$ cat config.mk
export PLATFORM = ihp-sg13g2
export DESIGN_NAME = l2_spi_slave_byte
export DESIGN_NICKNAME = d
export VERILOG_FILES = /design/src/rtl/l2_spi_pkg.sv /design/src/rtl/l2_spi_sync_edge.sv /design/src/rtl/l2_spi_slave_byte.sv
export SDC_FILE = /design/constraint.sdc
export NUM_CORES = 1
export LEC_CHECK = 0
export ABC_AREA = 1
export BUFFER_PORTS_ARGS = -buffer_cell sg13g2_buf_2
export CELL_PAD_IN_SITES_DETAIL_PLACEMENT = 0
export CELL_PAD_IN_SITES_GLOBAL_PLACEMENT = 1
export CORE_ASPECT_RATIO = 1.5
export CORE_UTILIZATION = 45
export DETAILED_ROUTE_END_ITERATION = 8
export PLACE_DENSITY = 0.92
export SKIP_LAST_GASP = 1
export SYNTH_ARGS = -nofsm -noshare
export SYNTH_HDL_FRONTEND = slang
export SYNTH_SLANG_ARGS = --single-unit
$ cat constraint.sdc
create_clock -name clk -period 1.8 [get_ports clk]
set_input_delay 0.18 -clock clk [delete_from_list [all_inputs] [get_ports clk]]
set_output_delay 0.18 -clock clk [all_outputs]
set_load 0.01 [all_outputs]
$ cat src/rtl/l2_spi_pkg.sv
// Shared SPI definitions: mode encoding, link-FSM states and edge-select helper.
package l2_spi_pkg;

  // Mode encoding is {CPOL, CPHA}.
  localparam logic [1:0] SpiMode0 = 2'b00;
  localparam logic [1:0] SpiMode1 = 2'b01;
  localparam logic [1:0] SpiMode2 = 2'b10;
  localparam logic [1:0] SpiMode3 = 2'b11;

  typedef enum logic [1:0] {
    StIdle,
    StLoad,
    StActive
  } spi_state_e;

  // High when data is sampled on the rising SCLK edge.
  function automatic logic sample_on_rise(input logic cpol, input logic cpha);
    logic [1:0] mode;
    logic       rise;
    mode = {cpol, cpha};
    rise = 1'b0;
    case (mode)
      SpiMode0, SpiMode3: rise = 1'b1;
      SpiMode1, SpiMode2: rise = 1'b0;
      default:            rise = 1'b0;
    endcase
    return rise;
  endfunction

endpackage

$ cat src/rtl/l2_spi_sync_edge.sv
// Synchronizer chain for one asynchronous pin with registered rise/fall strobes.
module l2_spi_sync_edge #(
  parameter int unsigned SYNC_STAGES = 2,
  parameter logic        RESET_VAL   = 1'b0
) (
  input  logic clk_i,
  input  logic rst_i,
  input  logic sig_i,
  output logic rise_o,
  output logic fall_o
);

  logic [SYNC_STAGES-1:0] sync_q, sync_d;
  logic                   prev_q, prev_d;
  logic                   rise_q, rise_d;
  logic                   fall_q, fall_d;

  always_comb begin
    sync_d = {sync_q[SYNC_STAGES-2:0], sig_i};
    prev_d = sync_q[SYNC_STAGES-1];
    rise_d = sync_q[SYNC_STAGES-1] & ~prev_q;
    fall_d = ~sync_q[SYNC_STAGES-1] & prev_q;
  end

  always_ff @(posedge clk_i) begin
    if (rst_i) begin
      sync_q <= {SYNC_STAGES{RESET_VAL}};
      prev_q <= RESET_VAL;
      rise_q <= 1'b0;
      fall_q <= 1'b0;
    end else begin
      sync_q <= sync_d;
      prev_q <= prev_d;
      rise_q <= rise_d;
      fall_q <= fall_d;
    end
  end

  assign rise_o = rise_q;
  assign fall_o = fall_q;

endmodule

$ cat src/rtl/l2_spi_slave_byte.sv
// SPI slave endpoint: oversampled SCLK/CS_N/MOSI, word shift in/out, TX holding register.
module l2_spi_slave_byte
  import l2_spi_pkg::*;
#(
  parameter int unsigned DATA_WIDTH  = 8,
  parameter logic        CPOL        = 1'b0,
  parameter logic        CPHA        = 1'b0,
  parameter int unsigned SYNC_STAGES = 2,
  parameter logic        MSB_FIRST   = 1'b1
) (
  input  logic                  clk,
  input  logic                  rst,
  input  logic                  i_sclk,
  input  logic                  i_cs_n,
  input  logic                  i_mosi,
  output logic                  o_miso,
  output logic                  o_miso_oe,
  input  logic [DATA_WIDTH-1:0] im_tx_data,
  input  logic                  im_tx_valid,
  output logic                  om_tx_ready,
  output logic [DATA_WIDTH-1:0] om_rx_data,
  output logic                  om_rx_valid,
  output logic                  om_sclk_rise,
  output logic                  om_sclk_fall,
  output logic                  om_busy,
  output logic                  om_tx_underrun
);

  localparam int unsigned CntW         = $clog2(DATA_WIDTH + 1);
  localparam logic        SampleOnRise = sample_on_rise(CPOL, CPHA);

  function automatic logic first_bit(input logic [DATA_WIDTH-1:0] w);
    return MSB_FIRST ? w[DATA_WIDTH-1] : w[0];
  endfunction

  logic sclk_rise, sclk_fall, cs_rise, cs_fall;
  logic sample_stb, shift_stb, selected, abort, do_load, mosi_bit;
  logic [DATA_WIDTH-1:0] rx_next;

  spi_state_e            state_q, state_d;
  logic [SYNC_STAGES:0]  mosi_q, mosi_d;
  logic [DATA_WIDTH-1:0] tx_shift_q, tx_shift_d;
  logic [DATA_WIDTH-1:0] rx_shift_q, rx_shift_d;
  logic [DATA_WIDTH-1:0] hold_q, hold_d;
  logic [DATA_WIDTH-1:0] rx_data_q, rx_data_d;
  logic [CntW-1:0]       cnt_q, cnt_d;
  logic                  hold_valid_q, hold_valid_d;
  logic                  loaded_q, loaded_d;
  logic                  rx_valid_q, rx_valid_d;
  logic                  underrun_q, underrun_d;

  l2_spi_sync_edge #(
    .SYNC_STAGES(SYNC_STAGES),
    .RESET_VAL  (CPOL)
  ) u_sync_sclk (
    .clk_i (clk),
    .rst_i (rst),
    .sig_i (i_sclk),
    .rise_o(sclk_rise),
    .fall_o(sclk_fall)
  );

  // Resetting the CS_N chain low means a select already held at reset release never
  // looks like a falling edge; the master must toggle CS_N to start a frame.
  l2_spi_sync_edge #(
    .SYNC_STAGES(SYNC_STAGES),
    .RESET_VAL  (1'b0)
  ) u_sync_cs (
    .clk_i (clk),
    .rst_i (rst),
    .sig_i (i_cs_n),
    .rise_o(cs_rise),
    .fall_o(cs_fall)
  );

  // One extra MOSI stage matches the registered edge strobes.
  assign mosi_bit   = mosi_q[SYNC_STAGES];
  assign sample_stb = SampleOnRise ? sclk_rise : sclk_fall;
  assign shift_stb  = SampleOnRise ? sclk_fall : sclk_rise;
  assign selected   = (state_q != StIdle);
  assign abort      = selected & cs_rise;

  always_comb begin
    state_d      = state_q;
    mosi_d       = {mosi_q[SYNC_STAGES-1:0], i_mosi};
    tx_shift_d   = tx_shift_q;
    rx_shift_d   = rx_shift_q;
    hold_d       = hold_q;
    hold_valid_d = hold_valid_q;
    rx_data_d    = rx_data_q;
    cnt_d        = cnt_q;
    loaded_d     = loaded_q;
    rx_valid_d   = 1'b0;
    underrun_d   = 1'b0;
    do_load      = 1'b0;
    rx_next      = MSB_FIRST ? {rx_shift_q[DATA_WIDTH-2:0], mosi_bit}
                             : {mosi_bit, rx_shift_q[DATA_WIDTH-1:1]};

    unique case (state_q)
      StIdle: begin
        if (cs_fall) state_d = StLoad;
      end
      StLoad: begin
        if (abort) begin
          state_d = StIdle;
        end else begin
          do_load = 1'b1;
          state_d = StActive;
        end
      end
      StActive: begin
        if (abort) begin
          state_d  = StIdle;
          cnt_d    = '0;
          loaded_d = 1'b0;
        end else if (sample_stb) begin
          rx_shift_d = rx_next;
          if (cnt_q == CntW'(DATA_WIDTH - 1)) begin
            rx_data_d  = rx_next;
            rx_valid_d = 1'b1;
            cnt_d      = '0;
            loaded_d   = 1'b0;
          end else begin
            cnt_d = cnt_q + 1'b1;
          end
        end else if (shift_stb) begin
          // Counter at zero with no word loaded marks the start of a new word.
          if (cnt_q == '0 && !loaded_q) begin
            do_load = 1'b1;
          end else if (cnt_q != '0) begin
            tx_shift_d = MSB_FIRST ? (tx_shift_q << 1) : (tx_shift_q >> 1);
          end
        end
      end
      default: state_d = StIdle;
    endcase

    if (do_load) begin
      loaded_d = 1'b1;
      cnt_d    = '0;
      if (hold_valid_q) begin
        tx_shift_d   = hold_q;
        hold_valid_d = 1'b0;
      end else begin
        tx_shift_d = '0;
        underrun_d = 1'b1;
      end
    end

    // Write is judged on the registered flag, so a same-cycle load cannot see it.
    if (im_tx_valid && !hold_valid_q) begin
      hold_d       = im_tx_data;
      hold_valid_d = 1'b1;
    end
  end

  always_ff @(posedge clk) begin
    if (rst) begin
      state_q      <= StIdle;
      mosi_q       <= '0;
      tx_shift_q   <= '0;
      rx_shift_q   <= '0;
      hold_q       <= '0;
      hold_valid_q <= 1'b0;
      rx_data_q    <= '0;
      cnt_q        <= '0;
      loaded_q     <= 1'b0;
      rx_valid_q   <= 1'b0;
      underrun_q   <= 1'b0;
    end else begin
      state_q      <= state_d;
      mosi_q       <= mosi_d;
      tx_shift_q   <= tx_shift_d;
      rx_shift_q   <= rx_shift_d;
      hold_q       <= hold_d;
      hold_valid_q <= hold_valid_d;
      rx_data_q    <= rx_data_d;
      cnt_q        <= cnt_d;
      loaded_q     <= loaded_d;
      rx_valid_q   <= rx_valid_d;
      underrun_q   <= underrun_d;
    end
  end

  always_comb begin
    o_miso = 1'b0;
    if (state_q == StLoad) begin
      o_miso = hold_valid_q ? first_bit(hold_q) : 1'b0;
    end else if (state_q == StActive) begin
      o_miso = first_bit(tx_shift_q);
    end
  end

  assign o_miso_oe      = selected;
  assign om_busy        = selected;
  assign om_tx_ready    = ~hold_valid_q;
  assign om_rx_data     = rx_data_q;
  assign om_rx_valid    = rx_valid_q;
  assign om_tx_underrun = underrun_q;
  assign om_sclk_rise   = sclk_rise & selected;
  assign om_sclk_fall   = sclk_fall & selected;

endmodule

=== Word level (Yosys, flattened, before mapping) ===
Index checks and enable logic that the tools add are counted.
Widths: inputs -> output; s select.

* Bits in latches: 0
* Bits of input ports: 14
* RAM bits: 0
* Memory bits (read-only): 0
* Memories: 0
* Register bits after elaboration: 54
* Word-level logic and storage cells: 101
* Output and inout port bits: 16

* Div/mod/pow operators: 0
* Reduce and logical (&&, ||, !) cells: 24
* Eq/ne operators: 8
* Add/subtract/negate cells: 1
* Bitwise logic cells: 16
* Shift operators: 0
* $lt $le $gt $ge: 0
* Multipliers: 0
* Muxes and demuxes: 33

{| class="wikitable"
|+ Operators by type and width
! operator !! count
|-
| $mux 8 || 8
|-
| $mux 1 || 17
|-
| $mux 4 || 3
|-
| $reduce_bool 2->1 || 6
|-
| $not 1->1 || 9
|-
| $and 1x1->1 || 7
|-
| $mux 2 || 3
|-
| $ne 2x2->1 const B || 3
|-
| $pmux 2 s3 || 1
|-
| $reduce_and 3->1 || 2
|-
| $reduce_and 6->1 || 1
|-
| $reduce_bool 3->1 || 2
|-
| $add 4x1->4 const B || 1
|-
| $eq 4x3->1 const B || 1
|-
| $logic_not 4->1 || 1
|-
| $ne 2x1->1 const B || 2
|-
| $reduce_and 2->1 || 2
|-
| $reduce_and 4->1 || 1
|-
| $reduce_bool 4->1 || 1
|-
| $reduce_or 2->1 || 2
|-
| $reduce_or 4->1 || 1
|-
| $eq 2x1->1 const B || 1
|-
| $eq 2x2->1 const B || 1
|-
| $logic_and 1x1->1 || 2
|-
| other kinds (3) || 4
|}

=== Longest topological paths before layout ===
Gate-level depths: netlist of the first run.

* Word-level depth: 9
* Gate-level depth with buffers: 11
* Mapped depth without buffers: 10

=== Hierarchy ===
A second synthesis of the first run with hierarchy kept.

* Cell total of the unflattened synthesis: 267
* Area, all modules: 4452.5 sq um

{| class="wikitable"
|+ By module, submodules not included
! module !! instances !! area each (sq um) !! cells each !! sequential area each (sq um)
|-
| l2_spi_slave_byte || 1 || 3795.7 || 241 || 2155.5
|-
| l2_spi_sync_edge || 2 || 328.4 || 13 || 244.9
|}

=== Worst setup path after synthesis of the first run ===
Ideal clock, no wire load.

* Kind: reg-to-reg
* Start point: register state_q[1]
* End point: register tx_shift_q[2]
* Arrival: 882 ps
* Setup time: 118 ps
* Period minus slack after synthesis: 1000 ps
* Slack: 800 ps
* Required time: 1682 ps
* Cell stages (with the launch flop): 11
* Path buffers: 0
* Cells stage by stage: dfrbpq_1 -> inv_4 -> nor2_2 -> inv_1 -> nor2_1 -> nand3_1 -> nand2_2 -> nand2_2 -> nor2b_1 -> nor2_1 -> nor2_2

* Longest elaborated chain between the ends: 6
* Elaborated cells between the ends (all ways): 15
* Classes of those cells: eq/ne (5); mux (4); bitwise (1); reduce/logical (5)

{| class="wikitable"
|+ RTL lines
! element !! RTL line !! source
|-
| from (decl) || l2_spi_slave_byte.sv:40 || <nowiki>spi_state_e state_q, state_d;</nowiki>
|-
| from (signal assigned) || l2_spi_slave_byte.sv:159 || <nowiki>state_q <= StIdle;</nowiki>
|-
| from (signal assigned) || l2_spi_slave_byte.sv:171 || <nowiki>state_q <= state_d;</nowiki>
|-
| $reduce_bool 2->1 || l2_spi_slave_byte.sv:80 || <nowiki>assign selected = (state_q != StIdle);</nowiki>
|-
| $and 1x1->1 || l2_spi_slave_byte.sv:81 || <nowiki>assign abort = selected & cs_rise;</nowiki>
|-
| $mux 1 (on tied branches) || l2_spi_slave_byte.sv:112, l2_spi_slave_byte.sv:104 ||
|-
| $pmux 1 s2 || l2_spi_slave_byte.sv:99 || <nowiki>unique case (state_q)</nowiki>
|-
| $ne 2x2->1 (no line), or another cell as far along || - ||
|-
| $reduce_and 6->1 (no line) || - ||
|-
| to (signal assigned) || l2_spi_slave_byte.sv:173 || <nowiki>tx_shift_q <= tx_shift_d;</nowiki>
|-
| to (decl) || l2_spi_slave_byte.sv:42 || <nowiki>logic [DATA_WIDTH-1:0] tx_shift_q, tx_shift_d;</nowiki>
|}

Parallel ways exist; a longest one is shown, timed or not.
A chain may end at the register's enable or synchronous reset.

=== Final worst setup path of the first run ===
* Start point: register state_q[1]
* End point: register tx_shift_q[7]

Same word-level chain as after synthesis.

==> results of run 1 <==
-- power groups by stage --
| stage | Sequential (W) | Combinational [W] | Clock (W) |
|---|---|---|---|
| detailed placement | 0.00168 | 0.0000748 | 0 |
| global route | 0.00166 | 0.0000892 | 0.000490 |
| floorplan | 0.00168 | 0.0000561 | 0 |
| CTS | 0.00166 | 0.0000751 | 0.000449 |
| global placement | 0.00168 | 0.0000738 | 0 |
| finish | 0.00166 | 0.0000765 | 0.000434 |
-- cell usage in the layout (no fill, tap or decap) --
| cell type | netlist | routed |
|---|---|---|
| dfrbpq_1 | 54 | 54 |
| tiehi | 1 | 54 |
| inv_1 | 40 | 42 |
| a21oi_1 | 33 | 33 |
| buf_2 | 1 | 29 |
| o21ai_1 | 28 | 28 |
| nor2_1 | 23 | 23 |
| nand2_1 | 17 | 17 |
| nor2b_1 | 15 | 15 |
| nand3_1 | 14 | 14 |
| buf_1 | 9 | 12 |
| buf_4 | 0 | 9 |
| nor2_2 | 8 | 8 |
| and3_1 | 4 | 4 |
| nand2_2 | 4 | 4 |
| nor2b_2 | 4 | 4 |
| nor3_1 | 4 | 4 |
| inv_4 | 1 | 1 |
| or2_2 | 1 | 1 |
| inv_2 | 1 | 1 |
| nand4_1 | 1 | 1 |
-- Yosys cell counts --
cell type,n,area (sq um)
buf_1,9,65.3
inv_1,40,218
nand3_1,14,127
nor3_1,4,36.3
a21oi_1,33,299
dfrbpq_1,54,2650
nor2_1,23,167
buf_2,1,9.07
tiehi,1,7.26
nor2_2,8,87.1
and3_1,4,50.8
nand2_1,17,123
nor2b_1,15,136
inv_2,1,7.26
or2_2,1,10.9
inv_4,1,10.9
nor2b_2,4,50.8
buf_8,1,23.6
nand4_1,1,10.9
o21ai_1,28,254
nand2_2,4,43.5
-- through the flow --
step                       util  hold slack (ps)  cells  worst slack [ps]
after CTS                 0.550             80.9    358               512
after global placement    0.534              238    347               531
after floorplan               -              233    317               800
after detailed placement  0.534              244    347               527
final                     0.550             92.3    358               522
after global routing      0.550             70.1    358               360
-- logic make-up (layout without fill, tap and decap cells) --
kind of cell,count (synthesis),after routing,share of synthesized area
other cells,1,54,0.00166
buf+inv,53,94,0.0762
simple gates,95,95,0.192
compound gates,61,61,0.126
flops,54,54,0.603
-- routing by layer --
metal,track usage,part of all wire,up-vias
Metal4,0,0.0058,0
Metal2,0.153,0.60,717
Metal3,0.0735,0.39,14
Metal5,0,0,-
Metal1,-,-,1016
-- final cells by class --
class	count	area (sq um)	area share
sequential	54	2650	0.512
multi-input combinational	156	1400	0.271
tie	54	392	0.0759
timing repair buffer	41	350	0.0678
inverter	42	236	0.0457
clock buffer	9	131	0.0253
clock inverter	2	10.9	0.00211
-- sequential cells by signal, indices dropped and copies added (netlist names), 2 cells and up --
register            flops
u_sync_cs.sync_q        2
mosi_q                  3
u_sync_sclk.sync_q      2
cnt_q                   4
state_q                 2
tx_shift_q              8
om_rx_data              8
hold_q                  8
rx_shift_q              7
-- worst register-to-register path, stage delays in order, from the launching register on --
cell	delay [ps]
dfrbpq_1	220
nor2_2	80
nor2b_2	120
nor2b_2	80
nand2_2	50
nor2b_1	40
nor2b_1	200
buf_1	200
nand3_1	100
a21oi_1	90
-- worst paths after layout --
check | startpoint | end | slack [ps] | depth (start not counted)
min | i_mosi | mosi_q[0] | 90 | 2
max reg2reg | state_q[1] | tx_shift_q[7] | 520 | 9
min reg2reg | u_sync_sclk.prev_q | u_sync_sclk.rise_o | 260 | 1
max | state_q[1] | tx_shift_q[7] | 520 | 9
==> impl_metrics.toml, run 1 <==
[logic_synthesis]
ys_types = 21
avgSynthCellArea_sq_um = 16.6
synth_seq_cells = 54
yosysSeqAreaShare = 0.603
synth_cells = 264
synthesis.area_sq_um = 4380
synth_warnings = 1

[sta]
tightestPinTransition_ps = 242
clock.fmax_mhz = 783
drv_fanout = 0
fin_crit_sh = 0.710
fin_setup_tns_ps = 0
setup_viol = 0
report.final.slew_viol_count = 0
fin_skew_ps = 2.96
hold_violations = 0
slew_headroom = 0.904
min_period_ps = 1280
rsz0062_at_grt = "false"

[cts]
cts-root-buf = "buf_4"
numCtsBuffers = 9
cts_setup_buffers = 0
clkLatencyLatePin_ps = 230
post_cts_resized = 0
path_clk_slew_ps = 50
cts_max_path_buffers = 2
htreeDepth = 3
cts.sinks = 54
cts_tree = "done"
ctsHoldBuffers = 0

[routing]
via_count = 1747
drt-metal2-wl_mm = 3.72
drt_iter0_markers = 69
wl_per_cell_um = 17.3
drc = 0
dr_wl_metal4_um = 36
firstDrtPassIters = 4
ant_nets = 0
vias_per_cell = 4.88
wirelength_mm = 6.20
routed-wl-metal3_mm = 2.45

[final_layout]
nFillCells = 558
finish.instance_area_sq_um = 5160
final_nets = 372
antenna_cells = 0
area_growth_pct = 17.8
drive_above_1_share = 0.159

[power]
netSwitchingPower_w = 0.000302
peakVddDrop_uv = 15600
p_clk_frac = 0.200
total_power_w = 0.00217
p_leak_nw = 277
p_comb_frac = 0.035
p_int_w = 0.00187
power_density_nw_per_um2 = 420
pwr-share-seq = 0.765
p_sw_frac = 0.139

[grt]
grt_overflow_total = 0
grt_max_degree = 9
grt_pass1_wl_mm = 10.9
antenna_found_initial = 0
grt_usage = 0.0536
grt_pass1_vias = 1912

[run_status]
status = "complete, no violations"

[floorplanning]
core_sq_um = 9390
dieArea_sq_um = 18000
die_w_um = 116
tap_cells = 0
start_util = 0.467
die_h_um = 156
std_cell_rows = 31
io_pins = 30

[setup_path]
critPathLaunchType = "register"
crit_type = "reg2reg"
cp_max_fo = 7
cp_top_family = "simple AND/OR/NAND/NOR gates"
cp-end-kind = "register"
crit_chain = "nor2_2 -> nor2b_2 -> nor2b_2 -> nand2_2 -> nor2b_1 -> nor2b_1 -> buf_1 -> nand3_1 -> a21oi_1"
crit_required_ps = 1910
path_buf_inv = 1
cp_slowest_stage_delay_ps = 220
cp_slowest_cell = "dfrbpq_1"
critPathArrivalTime_ps = 1390

[job]
drv_cap = 0

[place]
placed_cell_area_sq_um = 5020
numPortBuffers = 29
gp_congestion = 0.474
post-dp-hpwl_mm = 4.81

[worst_hold_path]
hold_class = "in2reg"
Note: power is estimated with default switching activity, not from simulation.
==> run 2: changes to the inputs <==
==> constraint.sdc (replaced) <==
create_clock -name clk -period 1.2 [get_ports clk]
set_input_delay 0.12 -clock clk [delete_from_list [all_inputs] [get_ports clk]]
set_output_delay 0.12 -clock clk [all_outputs]
set_load 0.01 [all_outputs]
==> impl_metrics.toml, run 2 (same netlist as run 1, synthesis figures left out) <==
[grt]
grt_pass1_vias = 1879
grt_usage = 0.0537
antenna_found_initial = 0
grt_pass1_wl_mm = 10.7
grt_overflow_total = 0
grt_max_degree = 9

[sta]
report.final.slew_viol_count = 0
setup_ws_ps = 118
setup_viol = 0
min_period_ps = 1080
drv_fanout = 0
fin_skew_ps = 5.12
clock.fmax_mhz = 924
tightestPinTransition_ps = 224
fin_crit_sh = 0.902
slew_headroom = 0.911
hold_violations = 0

[run_status]
status = "complete, no violations"

[final_layout]
ff_latch_area_sq_um = 2650
multiInputGateArea_sq_um = 1410
antenna_cells = 0
area_growth_pct = 20.2
nFillCells = 526
drive_above_1_share = 0.187
final_nets = 383
finish.instance_area_sq_um = 5270
final_cell_mix = "tiehi (54), dfrbpq_1 (53), inv_1 (42)"
final_common_cell = "tiehi"

[floorplanning]
core_sq_um = 9390
io_pins = 30
tap_cells = 0
std_cell_rows = 31
die_w_um = 116
start_util = 0.467
dieArea_sq_um = 18000
die_h_um = 156

[cts]
ctsHoldBuffers = 0
cts.sinks = 54
numCtsBuffers = 9
clkLatencyLatePin_ps = 230
cts-root-buf = "buf_4"
htreeDepth = 3
cts_max_path_buffers = 2
cts_tree = "done"
path_clk_slew_ps = 50

[power]
peakVddDrop_uv = 4530
power_density_nw_per_um2 = 616
total_power_w = 0.00325
p_leak_nw = 277

[setup_path]
r2r_start = "state_q[0]"
crit_type = "reg2reg"
r2r_end = "cnt_q[3]"
startpoint = "state_q[0]"
reg2reg_depth = 9
r2r_slack_ps = 120
critPathArrivalTime_ps = 1190
crit_required_ps = 1310
critPathLaunchType = "register"
cp-endpoint = "cnt_q[3]"
cp_max_fo = 5
cp-end-kind = "register"

[routing]
via_count = 1850
ant_nets = 0
dr_wl_metal4_um = 189
wirelength_mm = 6.33
drt_iter0_markers = 92
top_layer = "Metal4"
routed-wl-metal3_mm = 2.58
wl_per_cell_um = 17.2
drc = 0
vias_per_cell = 5.01
drt-metal2-wl_mm = 3.56
firstDrtPassIters = 4

[worst_hold_path]
min_from = "i_mosi"
hold_class = "in2reg"

[place]
gp_congestion = 0.474
post-place-ws_ps = 57.5
placed_cell_area_sq_um = 5080
post-dp-hpwl_mm = 4.90
numPortBuffers = 29

[job]
drv_cap = 0
run 2: per-stage QoR:
step | std cells | util | TNS, ps | hold WS [ps]
after detailed placement | 354 | 0.540 | 0 | 242
final | 369 | 0.561 | 0 | 36.4
after CTS | 365 | 0.556 | 0 | 22.5
after global routing | 369 | 0.561 | -34.7 | 7.32
after floorplan | 317 | - | 0 | 210
after global placement | 354 | 0.540 | 0 | 239
run 2: how the worst min path moves through the flow:
stage                            end  slack [ps]  cells after the start
5_1_grt        u_sync_sclk.sync_q[0]           7                      2
3_5_place_dp        u_sync_cs.rise_o         240                      1
6_report                   mosi_q[0]          40                      2
2_1_floorplan              mosi_q[0]         210                      1
3_3_place_gp      u_sync_sclk.rise_o         240                      1
4_1_cts        u_sync_sclk.sync_q[0]          20                      2
run 2: cell type report:
| cell class | instances | area share |
|---|---|---|
| multi-input combinational | 156 | 0.268 |
| clock inverter | 2 | 0.00207 |
| inverter | 42 | 0.0448 |
| tie | 54 | 0.0744 |
| clock buffer | 9 | 0.0248 |
| sequential | 54 | 0.502 |
| timing repair buffer | 52 | 0.0840 |
run 2: report_power, final:
part	internal (W)	switching (W)	total, W
sequential	0.00247	0.0000140	0.00249
clock	0.000281	0.000358	0.000640
combinational	0.0000472	0.0000714	0.000119
run 2: metal layers:
metal / GRT usage / up-vias
Metal5: 0 / -
Metal1: - / 1037
Metal3: 0.0735 / 38
Metal2: 0.152 / 775
Metal4: 0.00135 / 0
run 2: repair_timing:
action | 4_1_cts | 5_1_grt
resized for setup | 0 | 7
setup endpoints to repair | 0 | 16
setup buffers | 0 | 4
run 2: worst max-delay path, cell delays in order (launching register included):
cell,delay (ps)
dfrbpq_1,220
nor2_2,70
nor2b_2,120
nor2b_2,80
nand3_1,60
nand2_2,80
buf_2,110
nor2_1,80
o21ai_1,90
nor2_1,60
